## src/rtl/instr_sequencer_if.sv

```systemverilog
// Decoder/fetch-side bundle of the instruction sequencer: control requests in, phase/pc out.
interface instr_sequencer_if #(
    parameter int unsigned PC_W = 11
);
    logic            run;
    logic            ctl_goto;
    logic            ctl_call;
    logic            ctl_return;
    logic            ctl_skip;
    logic [PC_W-1:0] target;
    logic [3:0]      phase;
    logic [PC_W-1:0] pc;
    logic            fetch_en;
    logic            exec_valid;
    logic            stk_overflow;
    logic            stk_underflow;

    // Decoder / test side: drives control, observes sequencing state.
    modport master (
        output run, ctl_goto, ctl_call, ctl_return, ctl_skip, target,
        input  phase, pc, fetch_en, exec_valid, stk_overflow, stk_underflow
    );

    // Sequencer side.
    modport slave (
        input  run, ctl_goto, ctl_call, ctl_return, ctl_skip, target,
        output phase, pc, fetch_en, exec_valid, stk_overflow, stk_underflow
    );
endinterface

```

## src/rtl/instr_sequencer.sv

```systemverilog
// Instruction-cycle controller: Q1..Q4 phase generator, program counter, circular
// call/return stack and fetch/execute overlap with flush on taken control flow.
module instr_sequencer #(
    parameter int unsigned      PC_W         = 11,
    parameter int unsigned      STACK_DEPTH  = 8,
    parameter logic [PC_W-1:0]  RESET_VECTOR = '0
) (
    input  logic               clk,
    input  logic               reset,
    instr_sequencer_if.slave   bus
);
    localparam int unsigned    SP_W = (STACK_DEPTH > 1) ? $clog2(STACK_DEPTH) : 1;
    localparam logic [SP_W:0]  CNT_FULL = (SP_W + 1)'(STACK_DEPTH);

    typedef enum logic [3:0] {
        StQ1 = 4'b0001,
        StQ2 = 4'b0010,
        StQ3 = 4'b0100,
        StQ4 = 4'b1000
    } phase_e;

    phase_e            phase_q, phase_d;
    logic [PC_W-1:0]   pc_q, pc_d;
    logic              exec_valid_q, exec_valid_d;
    logic [SP_W-1:0]   sp_q, sp_d;
    logic [SP_W:0]     cnt_q, cnt_d;
    logic              ovf_q, ovf_d;
    logic              unf_q, unf_d;
    logic              push;
    logic [PC_W-1:0]   stack_q [STACK_DEPTH];
    logic [SP_W-1:0]   sp_prev;
    logic              cycle_end;
    logic              ctl_ok;

    // Phase register; reset lands in Q1 immediately.
    always_ff @(posedge clk or negedge reset) begin
        if (!reset) begin
            phase_q <= StQ1;
        end else begin
            phase_q <= phase_d;
        end
    end

    // Phase sequencing; run is only honoured at the Q1 boundary so a cycle always completes.
    always_comb begin
        phase_d = phase_q;
        unique case (phase_q)
            StQ1:    phase_d = bus.run ? StQ2 : StQ1;
            StQ2:    phase_d = StQ3;
            StQ3:    phase_d = StQ4;
            StQ4:    phase_d = StQ1;
            default: phase_d = StQ1;
        endcase
    end

    assign cycle_end = (phase_q == StQ4);
    // A flushed (prefetch-only) cycle carries no real instruction, so its controls are ignored.
    assign ctl_ok    = cycle_end && exec_valid_q;
    assign sp_prev   = sp_q - SP_W'(1);

    // Next pc / stack / flags, committed only on the Q4->Q1 edge.
    always_comb begin
        pc_d         = pc_q;
        exec_valid_d = exec_valid_q;
        sp_d         = sp_q;
        cnt_d        = cnt_q;
        ovf_d        = ovf_q;
        unf_d        = unf_q;
        push         = 1'b0;
        if (cycle_end) begin
            if (ctl_ok && bus.ctl_return) begin
                if (cnt_q == '0) begin
                    pc_d  = RESET_VECTOR;
                    unf_d = 1'b1;
                end else begin
                    pc_d  = stack_q[sp_prev];
                    sp_d  = sp_prev;
                    cnt_d = cnt_q - 1'b1;
                end
                exec_valid_d = 1'b0;
            end else if (ctl_ok && bus.ctl_call) begin
                // pc already holds the return address (the word after the call).
                push = 1'b1;
                sp_d = sp_q + SP_W'(1);
                if (cnt_q == CNT_FULL) begin
                    ovf_d = 1'b1;
                end else begin
                    cnt_d = cnt_q + 1'b1;
                end
                pc_d         = bus.target;
                exec_valid_d = 1'b0;
            end else if (ctl_ok && bus.ctl_goto) begin
                pc_d         = bus.target;
                exec_valid_d = 1'b0;
            end else if (ctl_ok && bus.ctl_skip) begin
                pc_d         = pc_q + PC_W'(1);
                exec_valid_d = 1'b0;
            end else begin
                pc_d         = pc_q + PC_W'(1);
                exec_valid_d = 1'b1;
            end
        end
    end

    // Sequencing state registers.
    always_ff @(posedge clk or negedge reset) begin
        if (!reset) begin
            pc_q         <= RESET_VECTOR;
            exec_valid_q <= 1'b0;
            sp_q         <= '0;
            cnt_q        <= '0;
            ovf_q        <= 1'b0;
            unf_q        <= 1'b0;
        end else begin
            pc_q         <= pc_d;
            exec_valid_q <= exec_valid_d;
            sp_q         <= sp_d;
            cnt_q        <= cnt_d;
            ovf_q        <= ovf_d;
            unf_q        <= unf_d;
        end
    end

    // Stack storage; contents are only meaningful below the live count, so no reset.
    always_ff @(posedge clk) begin
        if (push) begin
            stack_q[sp_q] <= pc_q;
        end
    end

    assign bus.phase         = phase_q;
    assign bus.pc            = pc_q;
    assign bus.fetch_en      = phase_q[3];
    assign bus.exec_valid    = exec_valid_q;
    assign bus.stk_overflow  = ovf_q;
    assign bus.stk_underflow = unf_q;
endmodule
```

## src/flat_wrapper.sv

```systemverilog
// flat-port wrapper written by rule: the top's interface ports become plain ports
module instr_sequencer_flat 
#(
    parameter int unsigned      PC_W         = 11,
    parameter int unsigned      STACK_DEPTH  = 8,
    parameter logic [PC_W-1:0]  RESET_VECTOR = '0
)
  (clk, reset, bus_run, bus_ctl_goto, bus_ctl_call, bus_ctl_return, bus_ctl_skip, bus_target, bus_phase, bus_pc, bus_fetch_en, bus_exec_valid, bus_stk_overflow, bus_stk_underflow);
  instr_sequencer_if #(.PC_W(PC_W)) bus_i ();
  input  logic clk;
  input  logic reset;
  input wire logic [$bits(bus_i.run)-1:0] bus_run;
  input wire logic [$bits(bus_i.ctl_goto)-1:0] bus_ctl_goto;
  input wire logic [$bits(bus_i.ctl_call)-1:0] bus_ctl_call;
  input wire logic [$bits(bus_i.ctl_return)-1:0] bus_ctl_return;
  input wire logic [$bits(bus_i.ctl_skip)-1:0] bus_ctl_skip;
  input wire logic [$bits(bus_i.target)-1:0] bus_target;
  output wire logic [$bits(bus_i.phase)-1:0] bus_phase;
  output wire logic [$bits(bus_i.pc)-1:0] bus_pc;
  output wire logic [$bits(bus_i.fetch_en)-1:0] bus_fetch_en;
  output wire logic [$bits(bus_i.exec_valid)-1:0] bus_exec_valid;
  output wire logic [$bits(bus_i.stk_overflow)-1:0] bus_stk_overflow;
  output wire logic [$bits(bus_i.stk_underflow)-1:0] bus_stk_underflow;
  assign bus_i.run = bus_run;
  assign bus_i.ctl_goto = bus_ctl_goto;
  assign bus_i.ctl_call = bus_ctl_call;
  assign bus_i.ctl_return = bus_ctl_return;
  assign bus_i.ctl_skip = bus_ctl_skip;
  assign bus_i.target = bus_target;
  assign bus_phase = bus_i.phase;
  assign bus_pc = bus_i.pc;
  assign bus_fetch_en = bus_i.fetch_en;
  assign bus_exec_valid = bus_i.exec_valid;
  assign bus_stk_overflow = bus_i.stk_overflow;
  assign bus_stk_underflow = bus_i.stk_underflow;
  instr_sequencer #(.PC_W(PC_W), .STACK_DEPTH(STACK_DEPTH), .RESET_VECTOR(RESET_VECTOR)) u_core (.clk(clk), .reset(reset), .bus(bus_i));
endmodule
```

## config.mk

```make
export PLATFORM = ihp-sg13g2
export DESIGN_NAME = instr_sequencer_flat
export DESIGN_NICKNAME = d
export VERILOG_FILES = /design/src/rtl/instr_sequencer_if.sv /design/src/rtl/instr_sequencer.sv /design/src/flat_wrapper.sv
export SDC_FILE = /design/constraint.sdc
export NUM_CORES = 1
export LEC_CHECK = 0
export BUFFER_PORTS_ARGS = -buffer_cell sg13g2_buf_2
export CORE_UTILIZATION = 25
export DETAILED_ROUTE_END_ITERATION = 7
export PLACE_DENSITY_LB_ADDON = 0.3
export SLEW_MARGIN = 20
export SYNTH_ARGS = -nofsm -noshare
export SYNTH_HDL_FRONTEND = slang
export SYNTH_SLANG_ARGS = --single-unit
```

## constraint.sdc

```tcl
create_clock -name clk -period 1.67 [get_ports clk]
set_clock_uncertainty 0.15 [all_clocks]
set_input_delay 0.167 -clock clk [delete_from_list [all_inputs] [get_ports clk]]
set_output_delay 0.167 -clock clk [all_outputs]
set_load 0.005 [all_outputs]
```

==> summary.md, run 1 <==
| Metric | Value |
|---|---|
| Status | `finished, violations left` |
| Failing checks | `fanout limit` |
| Clk Latency, worst-skew pair | `between 300 and 400 ps` |
| GRT overflow | `0` |
| Final Setup Violations | `0` |
| Initial Util | `0.253` |
| Gpl congestion | `0.478` |
| Largest net degree at the start of global routing | `17` |
| Port bufs | `36` |
| Global-route wire length before repair | `33.9 mm` |
| Synth warnings | `1` |
| Slew @ Worst Pin | `between 300 and 400 ps` |
| Total negative slack | `0 ps` |
| Power per cell area | `between 600 and 700 nW/um^2` |
| RSZ-0062 raised after global routing | `false` |
| CP Launch Type | `flop` |
| Die Y | `around 240 um` |
| H-tree Lvls | `5` |
| Crit path kind | `reg -> reg` |
| DIE AREA | `58,100 sq um` |
| Antenna fix cells | `0` |
| Max Cap Viol | `0` |
| Wirelength, routed | `approximately 23 mm` |
| Pre-antenna DRT Iters | `4` |
| Power Total | `~8.4 mW` |
| Via Count | `~4,200` |
| CP Data Arrival Time | `roughly 1700 ps` |
| Fin nets | `around 740` |
| Initial antenna violation count | `0` |
| Final HPWL DP | `between 15 and 20 mm` |
| Hold Path Class | `in -> reg` |
| Total GRT Usage | `0.0531` |
| Data required, critical path | `1780 ps` |
| Count of different cell masters after synthesis | `36` |
| Register area share after synthesis | `0.522` |
| Drt wl/cell | `about 31 um` |
| R2r setup slk | `approximately 120 ps` |
| CTS max path bufs | `3` |
| Lkg Pwr | `approximately 1900 nW` |
| Number of tapcells | `0` |
| Max-fanout violation count | `1` |
| Routed vias/inst | `5.78` |
| Share of layout cells above drive strength 1 | `0.155` |
| Die width | `between 200 and 250 um` |
| Total core area | `~42,000 sq um` |
| Detailed-route DRC error count | `0` |
| Worst slew margin | `0.863` |
| Clock slew at reported path FFs | `30 ps` |
| CTS Buf Count | `49` |
| First DRT Iteration DRCs | `163` |
| # clock sinks | `about 110` |
| Slew Viols, Final | `0` |
| Critical Path End Type | `flop` |
| Clock period minus worst slack | `between 1500 and 2000 ps` |
| Gate Count Post-Synth | `about 500` |
| Max Freq | `0.646 GHz` |
| Final hold vios | `0` |
| Vias in the first global route | `between 4,000 and 5,000` |
| Area growth syn-to-layout | `26.7%` |
| Clock Tree Root | `buf_8` |
| Fin crit share | `0.927` |
| Mapped Area | `10,600 sq um` |
| FF+latch count, synth | `roughly 110` |
| TritonCTS clock tree | `built` |
| Primary FF master, synth | `dfrbpq_1` |
| Maximum VDD drop | `14.2 mV` |
| Rows | `54` |
| IO Pins | `37` |
| CP max FO | `6` |
| Synth Area per Inst | `between 20 and 25 sq um` |
| Remaining antenna violation count | `0` |
==> cell usage after synthesis, drive strengths merged (4+ instances only) <==
master	n	share of area
nor4	7	0.010
buf	49	0.058
nand3	16	0.014
or3	7	0.0084
dfrbpq	113	0.52
inv	14	0.0074
mux2	93	0.16
nor2b	7	0.0063
a21o	7	0.0084
nor2	19	0.013
a21oi	12	0.010
a221oi	5	0.0068
nand4	12	0.012
o21ai	37	0.032
a22oi	11	0.011
or2	4	0.0034
mux4	16	0.057
xnor2	6	0.0082
and2	8	0.0068
nand2b	5	0.0048
nand2	28	0.019
nor3	8	0.0075
==> state kept, by name (all words and copies together) (netlist names) <==
register,count
u_core.stack_q,88
u_core.bus.pc,11
u_core.bus.phase,4
u_core.cnt_q,4
u_core.sp_q,3
u_core.bus.exec_valid,1
u_core.bus.stk_overflow,1
u_core.bus.stk_underflow,1
==> cell type report <==
type                            instances  area (sq um)
Clock buffer                           49          1500
Clock inverter                         15          81.6
Multi-Input combinational cell        318          4370
Inverter                               14          78.0
Fill cell                            2739         28500
Timing Repair Buffer                  134          1240
Sequential cell                       113          5540
Tie cell                               88           639
==> layer usage <==
| layer | global-route usage | vias to the layer above | routed length, um |
|---|---|---|---|
| Metal1 | - | 2263 | - |
| Metal2 | 0.118 | 1924 | 11200 |
| Metal3 | 0.0963 | 35 | 11200 |
| Metal4 | 0 | 2 | 258 |
| Metal5 | 0 | - | 11 |
==> cells by family (layout without fill, tap and decap cells) <==
logic type | count (synthesis) | count (layout) | share of synthesized area
mux | 109 | 109 | 0.217
flops | 113 | 113 | 0.522
other cells | 1 | 88 | 0.000684
simple gates | 129 | 129 | 0.116
buf+inv | 63 | 212 | 0.0655
compound gates | 72 | 72 | 0.0684
xor+xnor | 8 | 8 | 0.0109
==> final timing paths <==
path | startpoint | cells past startpoint | endpoint
max | u_core.bus.phase[3]$_DFF_PN0_ | 8 | u_core.stack_q[0][1]$_DFFE_PP_
min | bus_target[7] | 5 | u_core.bus.pc[7]$_DFFE_PN0P_
max reg2reg | u_core.bus.phase[3]$_DFF_PN0_ | 8 | u_core.stack_q[0][1]$_DFFE_PP_
min reg2reg | u_core.bus.stk_overflow$_DFFE_PN0P_ | 1 | u_core.bus.stk_overflow$_DFFE_PN0P_
max in group asynchronous | reset | 3 | u_core.bus.pc[0]$_DFFE_PN0P_
min in group asynchronous | reset | 2 | u_core.bus.pc[1]$_DFFE_PN0P_
==> through the flow <==
step,util,setup WS [ps],std cells,hold slack [ps],instance area (sq um)
3_3_place_gp,0.276,28.9,649,122,11600
5_1_grt,0.321,4.14,731,33.7,13400
4_1_cts,0.318,114,727,22.0,13400
6_report,0.321,121,731,39.3,13400
2_1_floorplan,-,275,582,112,11200
3_5_place_dp,0.276,1.42,649,126,11600
==> critical path, cell delays in order, from the launching register on <==
cell and delay, ps:
dfrbpq_1 230, nand2b_1 120, nor4_2 130, buf_2 140
buf_1 140, nand3_1 170, buf_1 120, buf_1 100
mux2_1 140
==> power breakdown <==
group	internal [mW]	total [mW]	switching (mW)
logic	0.264	0.626	0.363
clock network	2.86	3.96	1.10
registers	3.76	3.81	0.0502
==> cell usage in the layout (no fill, tap or decap) <==
| master | n |
|---|---|
| mux2_1 | 93 |
| or3_1 | 7 |
| xnor2_1 | 6 |
| nand2b_1 | 4 |
| nor2b_2 | 1 |
| buf_8 | 35 |
| inv_1 | 28 |
| and2_1 | 8 |
| buf_2 | 51 |
| a21o_1 | 7 |
| buf_16 | 16 |
| nor3_1 | 7 |
| or2_1 | 4 |
| a22oi_1 | 11 |
| nor3_2 | 1 |
| nand3b_1 | 3 |
| nor4_2 | 3 |
| mux4_1 | 16 |
| dfrbpq_1 | 113 |
| a221oi_1 | 5 |
| o21ai_1 | 37 |
| nand2b_2 | 1 |
| and4_1 | 3 |
| inv_2 | 1 |
| nand4_1 | 12 |
| buf_1 | 65 |
| dlygate4sd3_1 | 12 |
| a21oi_1 | 12 |
| nor2b_1 | 6 |
| nor4_1 | 4 |
| buf_4 | 4 |
| xor2_1 | 2 |
| nand2_1 | 28 |
| nand3_1 | 16 |
| tiehi | 88 |
| and3_1 | 2 |
| nor2_1 | 19 |
==> repair_timing <==
| item | 4_1_cts | 5_1_grt |
|---|---|---|
| gates cloned | 0 | 0 |
| setup buffers | 3 | 3 |
| pin swaps | 1 | 0 |
| setup endpoints to repair | 1 | 19 |
| endpoints found under the hold margin | 12 | 1 |
| hold buffers | 11 | 1 |
| resized for setup | 0 | 3 |
No activity file was read; power rests on OpenSTA's default activity.
==> run 2: changes to the inputs <==
BUFFER_PORTS_ARGS = unset   (was -buffer_cell sg13g2_buf_2)
DONT_BUFFER_PORTS = 1   (was unset)
==> run 2 against run 1 <==
  * The flow still finishes with violations (fanout limit)
  * Utilization fell by 0.74 points
  * Cell area fell by 2.3%
  * Non-clock buffer count fell by 36
  * Sequential cell count did not move
  * Largest power group unchanged
  * Fmax fell by 1.6%
  * Global-route usage barely moved
  * Cell count fell by 4.9%
  * Clock power rose by 1%
  * Count of clock-buffer cells in the layout did not move
  * Register-to-register slack got worse by 30 ps
  * Sequential power barely moved
  * Combinational power fell by 12%
==> summary.md, run 2 (synthesis gave the netlist of run 1 again) <==
| Metric | Value |
|---|---|
| Status | `finished, violations left` |
| Failing checks | `fanout limit` |
| Crit path kind | `reg -> reg` |
| # clock sinks | `113` |
| R2r setup slk | `about 96 ps` |
| Routed vias/inst | `6.19` |
| Area growth syn-to-layout | `23.8%` |
| Share of layout cells above drive strength 1 | `0.104` |
| Largest register by flop count | `u_core.stack_q` |
| Slowest cell on crit path | `dlygate4sd3_1` |
| Hold Path Class | `in -> reg` |
| Drt wl/cell | `33.1 um` |
| Final HPWL DP | `16.3 mm` |
| Max-fanout violation count | `1` |
| Remaining antenna violation count | `0` |
| CTS max path bufs | `3` |
| Die width | `around 240 um` |
| Final hold vios | `0` |
| Pre-antenna DRT Iters | `5` |
| Max Cap Viol | `0` |
| Worst slew margin | `0.845` |
| Slowest stage delay, CP | `390 ps` |
| Port bufs | `0` |
| Cell Area, Placed | `roughly 11,000 sq um` |
| CTS Buf Count | `just under 50` |
| Pre-CTS setup slack | `-91.8 ps` |
| Total negative slack | `0 ps` |
| Antenna fix cells | `0` |
| Slew @ Worst Pin | `390 ps` |
| Via Count | `roughly 4,300` |
| Register-to-Register Path Depth | `6` |
| Crit path launch | `u_core.bus.phase[1]$_DFF_PN0_` |
| Lkg Pwr | `roughly 1900 nW` |
| Max reg flops | `88` |
| Fin util | `0.313` |
| Clock Tree Root | `buf_8` |
| Data required, critical path | `about 1800 ps` |
| Initial Util | `0.253` |
| Slew Viols, Final | `0` |
| Fin crit share | `0.943` |
| Die Y | `~240 um` |
| TritonCTS clock tree | `built` |
| Worst reg2reg endpoint | `u_core.bus.exec_valid$_DFFE_PN0P_` |
| Clock period minus worst slack | `1570 ps` |
| First DRT Iteration DRCs | `between 150 and 200` |
| Critical Path End Type | `flop` |
| Clock power frac | `0.478` |
| Seq pwr share | `0.456` |
| H-tree Lvls | `5` |
| DIE AREA | `~58,000 sq um` |
| Switching Share | `0.182` |
| Filler instances | `roughly 2,700` |
| CP max FO | `8` |
| Detailed-route DRC error count | `0` |
| Worst Hold Launch | `bus_ctl_call` |
| Largest net degree at the start of global routing | `26` |
| Hold depth | `4` |
| Commonest non-fill, non-tap cell in the layout | `dfrbpq_1` |
| Maximum VDD drop | `8.00 mV` |
| Fin nets | `700` |
| Clk Latency, worst-skew pair | `about 370 ps` |
| Initial antenna violation count | `0` |
| Most frequent cells in the layout | `113 x dfrbpq_1, 93 x mux2_1, 88 x tiehi, 63 x buf_1, 37 x o21ai_1` |
| Sw Pwr | `1.53 mW` |
| Gate power share | `0.066` |
| Clock slew at reported path FFs | `20 ps` |
| Total GRT Usage | `0.0535` |
| Internal power | `a little under 7 mW` |
| GRT overflow | `0` |
| Global-route wire length before repair | `about 34 mm` |
| Gpl congestion | `approximately 0.47` |
| Hold EP | `u_core.bus.pc[9]$_DFFE_PN0P_` |
| Number of tapcells | `0` |
| Total core area | `around 42,000 sq um` |
| Setup WS post-layout | `approximately 96 ps` |
| Wirelength, routed | `~23 mm` |
| Final Setup Violations | `0` |
| Rows | `54` |
| Fin area | `13,100 sq um` |
| Power per cell area | `637 nW/um^2` |
| Max Freq | `roughly 0.64 GHz` |
| Crit path cell chain | `nand2b_2 > buf_1 > nor3_2 > o21ai_1 > dlygate4sd3_1 > and2_1` |
| Critical R2R Launch | `u_core.bus.phase[1]$_DFF_PN0_` |
| CP Launch Type | `flop` |
| IO Pins | `37` |
| RSZ-0062 raised after global routing | `false` |
| CP Data Arrival Time | `between 1500 and 2000 ps` |
| Vias in the first global route | `approximately 4,500` |
==> run 2: repair_timing <==
action	4_1_cts	5_1_grt
gates resized for setup	0	0
hold endpoints to repair	46	0
setup endpoints to repair	14	54
hold buffers	19	0
setup buffers	4	5
pin swaps	2	1
==> run 2: area by class of cell <==
class	count	area, sq um	area share
timing repair buffer	98	927	0.0706
clock inverter	15	81.6	0.00622
clock buffer	49	1500	0.115
tie	88	639	0.0486
sequential	113	5540	0.422
multi-input combinational	318	4370	0.333
inverter	14	78.0	0.00594
==> run 2: stage by stage <==
stage	power, mW	hold WS, ps	cells
after CTS	8.39	24.2	686
after detailed placement	4.35	127	599
after floorplan	4.23	112	582
after global routing	8.63	52.0	695
final	8.37	62.1	695
after global placement	4.34	122	599
==> run 2: critical path: cells and delay by family, from the launching register on <==
family / cells / cell delay, ps
buffers and inverters: 2 / 550
AND/OR/NAND/NOR: 3 / 480
flip-flops: 1 / 190
AO/OA/AOI/OAI: 1 / 80
==> run 2: worst max-delay path by stage <==
stage	end	cells past startpoint
floorplan	u_core.stack_q[6][0]$_DFFE_PP_	7
global placement	u_core.stack_q[7][0]$_DFFE_PP_	5
detailed placement	u_core.stack_q[7][0]$_DFFE_PP_	5
CTS	u_core.stack_q[2][6]$_DFFE_PP_	5
global route	u_core.bus.exec_valid$_DFFE_PN0P_	6
finish	u_core.bus.exec_valid$_DFFE_PN0P_	6
==> run 2: metal layers <==
layer   vias to the layer above  global-route usage  routed length (um)
Metal1                     2191                   -                   -
Metal2                     1998               0.125               11600
Metal3                      112              0.0910               10600
Metal4                        2             0.00173                 724
Metal5                        -                   0                  13
==> run 2: power by group through the flow <==
stage	sequential, mW	combinational, mW	clock [mW]
3_3_place_gp	3.84	0.500	0
2_1_floorplan	3.82	0.408	0
6_report	3.82	0.554	4.00
4_1_cts	3.82	0.550	4.03
5_1_grt	3.82	0.606	4.20
3_5_place_dp	3.84	0.505	0
==> run 3: changes to the inputs <==
PLACE_DENSITY = 0.39   (was unset)
PLACE_DENSITY_LB_ADDON = unset   (was 0.3)
==> run 3 against run 2 <==
  * The flow still finishes with violations (fanout limit)
  * Cell count down 0.43%
  * Total power increased by 0.18%
  * Combinational power rose by 4.5%
  * First-iteration DRC count shrank 6.9%
  * Fmax is 0.73% higher
  * Sequential cell count did not move
  * Via count shrank 2.4%
  * Clock power about the same
  * Routed wire length is 3.7% higher
  * Critical endpoint is now u_core.bus.pc[1]$_DFFE_PN0P_
  * Largest power group unchanged
==> summary.md, run 3 (synthesis gave the netlist of run 1 again) <==
| Metric | Value |
|---|---|
| Critical Path End Type | `flop` |
| Final Setup Violations | `0` |
| Antenna fix cells | `0` |
| Worst Hold Launch | `bus_ctl_call` |
| Die width | `approximately 240 um` |
| Share of layout cells above drive strength 1 | `0.103` |
| Hold depth | `4` |
| Lkg Pwr | `between 1500 and 2000 nW` |
| Most frequent cells in the layout | `113 x dfrbpq_1, 93 x mux2_1, 88 x tiehi, 61 x buf_1, 37 x o21ai_1` |
| Area growth syn-to-layout | `23.6%` |
| Initial antenna violation count | `0` |
| Slew Viols, Final | `0` |
| Max-fanout violation count | `1` |
| Dpl cells | `around 600` |
| CP Data Arrival Time | `1650 ps` |
| Filler instances | `2,736` |
| Hold Path Class | `in -> reg` |
| Crit path kind | `in -> reg` |
| DIE AREA | `about 58,000 sq um` |
| Metal2 wire length | `roughly 12 mm` |
| Maximum VDD drop | `11.5 mV` |
| Die Y | `around 240 um` |
| Slowest cell on crit path | `dlygate4sd3_1` |
| Slew @ Worst Pin | `around 370 ps` |
| Initial Util | `0.253` |
| Worst slew margin | `0.851` |
| Critical R2R Launch | `u_core.sp_q[0]$_DFFE_PN0P_` |
| CTS Buf Count | `slightly below 50` |
| Metal4 WL | `between 300 and 400 um` |
| R2r setup slk | `~120 ps` |
| Status | `finished, violations left` |
| H-tree Lvls | `5` |
| RSZ-0062 raised after global routing | `false` |
| TritonCTS clock tree | `built` |
| Routed vias/inst | `between 6 and 7` |
| Largest net degree at the start of global routing | `26` |
| CP max FO | `8` |
| Wirelength, routed | `about 24 mm` |
| Slowest stage delay, CP | `a little under 500 ps` |
| Global-route wire length before repair | `about 35 mm` |
| Final hold vios | `0` |
| Worst reg2reg endpoint | `u_core.bus.pc[6]$_DFFE_PN0P_` |
| Metal3 routed WL | `between 10 and 15 mm` |
| # clock sinks | `roughly 110` |
| CP Launch Type | `input pin` |
| Gpl congestion | `approximately 0.47` |
| Port bufs | `0` |
| Max Cap Viol | `0` |
| Hold EP | `u_core.bus.pc[6]$_DFFE_PN0P_` |
| Fin cells | `692` |
| Total core area | `41,900 sq um` |
| Commonest non-fill, non-tap cell in the layout | `dfrbpq_1` |
| Number of tapcells | `0` |
| Clock period minus worst slack | `roughly 1600 ps` |
| Rows | `between 50 and 60` |
| Clock slew at reported path FFs | `approximately 20 ps` |
| Clk Latency, worst-skew pair | `approximately 370 ps` |
| Largest register by flop count | `u_core.stack_q` |
| Fin nets | `approximately 700` |
| Pre-antenna DRT Iters | `4` |
| Vias in the first global route | `between 4,000 and 5,000` |
| Crit path cell chain | `dlygate4sd3_1 > inv_2 > nor4_2 > nor2b_2 > buf_2 > a22oi_1 > o21ai_1` |
| GRT overflow | `0` |
| Register-to-Register Path Depth | `6` |
| Total GRT Usage | `0.0556` |
| Via Count | `between 4,000 and 5,000` |
| First DRT Iteration DRCs | `175` |
| Power per cell area | `640 nW/um^2` |
| Detailed-route DRC error count | `0` |
| Max Freq | `between 0.6 and 0.7 GHz` |
| Clock Tree Root | `buf_8` |
| Resized Gates After CTS | `0` |
| CTS max path bufs | `3` |
| IO Pins | `37` |
| Max reg flops | `88` |
| Fin crit share | `0.936` |
| Remaining antenna violation count | `0` |
| Data required, critical path | `1760 ps` |
| Total negative slack | `0 ps` |
| Drt wl/cell | `around 35 um` |
| Final HPWL DP | `~17 mm` |
| Failing checks | `fanout limit` |
-- run 3: cell type report --
cell class / count / area (sq um) / area share
Clock buffer: 49 / 1500 / 0.115
Clock inverter: 15 / 81.6 / 0.00623
Inverter: 14 / 78.0 / 0.00595
Multi-Input combinational cell: 318 / 4370 / 0.333
Sequential cell: 113 / 5540 / 0.422
Tie cell: 88 / 639 / 0.0487
Timing Repair Buffer: 95 / 900 / 0.0687
-- run 3: worst max-delay path by stage --
stage | start | to | slack (ps) | depth (start not counted)
final | bus_ctl_return | u_core.bus.pc[1]$_DFFE_PN0P_ | 110 | 7
after global routing | u_core.bus.phase[1]$_DFF_PN0_ | u_core.stack_q[7][3]$_DFFE_PP_ | 2 | 6
after CTS | bus_ctl_return | u_core.bus.pc[1]$_DFFE_PN0P_ | 70 | 7
after detailed placement | u_core.bus.phase[2]$_DFF_PN0_ | u_core.bus.pc[1]$_DFFE_PN0P_ | 130 | 7
after global placement | u_core.bus.phase[2]$_DFF_PN0_ | u_core.bus.pc[1]$_DFFE_PN0P_ | 120 | 7
after floorplan | u_core.bus.phase[1]$_DFF_PN0_ | u_core.stack_q[6][0]$_DFFE_PP_ | 270 | 7
-- run 3: power by group --
group	switching (mW)	internal [mW]	total [mW]
sequential	0.0397	3.76	3.80
clock	1.14	2.86	4.01
combinational	0.352	0.227	0.579
total	1.54	6.85	8.38
-- run 3: metrics by stage --
stage / cell area [sq um] / total power [mW] / setup WS (ps) / utilization / hold slack [ps]
6_report: 13100 / 8.38 / 107 / 0.313 / 15.2
5_1_grt: 13100 / 8.65 / 2.19 / 0.313 / 36.9
4_1_cts: 13000 / 8.43 / 65.7 / 0.311 / 0.678
3_5_place_dp: 11100 / 4.36 / 129 / 0.266 / 127
3_3_place_gp: 11100 / 4.36 / 117 / 0.266 / 125
2_1_floorplan: 11200 / 4.23 / 275 / - / 112
-- run 3: routing by layer --
layer | part of all wire | GRT usage | vias up
Metal2 | 0.50 | 0.126 | 1966
Metal5 | 0 | 0 | -
Metal1 | - | - | 2189
Metal3 | 0.49 | 0.0978 | 43
Metal4 | 0.015 | 0.000980 | 0
-- run 3: repair_timing --
item	4_1_cts	5_1_grt
hold buffers	19	0
endpoints found under the setup margin	0	2
endpoints found under the hold margin	47	0
setup buffers	0	6
-- run 3: worst max-delay path, delay by kind of cell --
| family | cells | cell delay, ps |
|---|---|---|
| compound gates | 2 | 190 |
| buf+inv | 3 | 850 |
| simple gates | 2 | 430 |
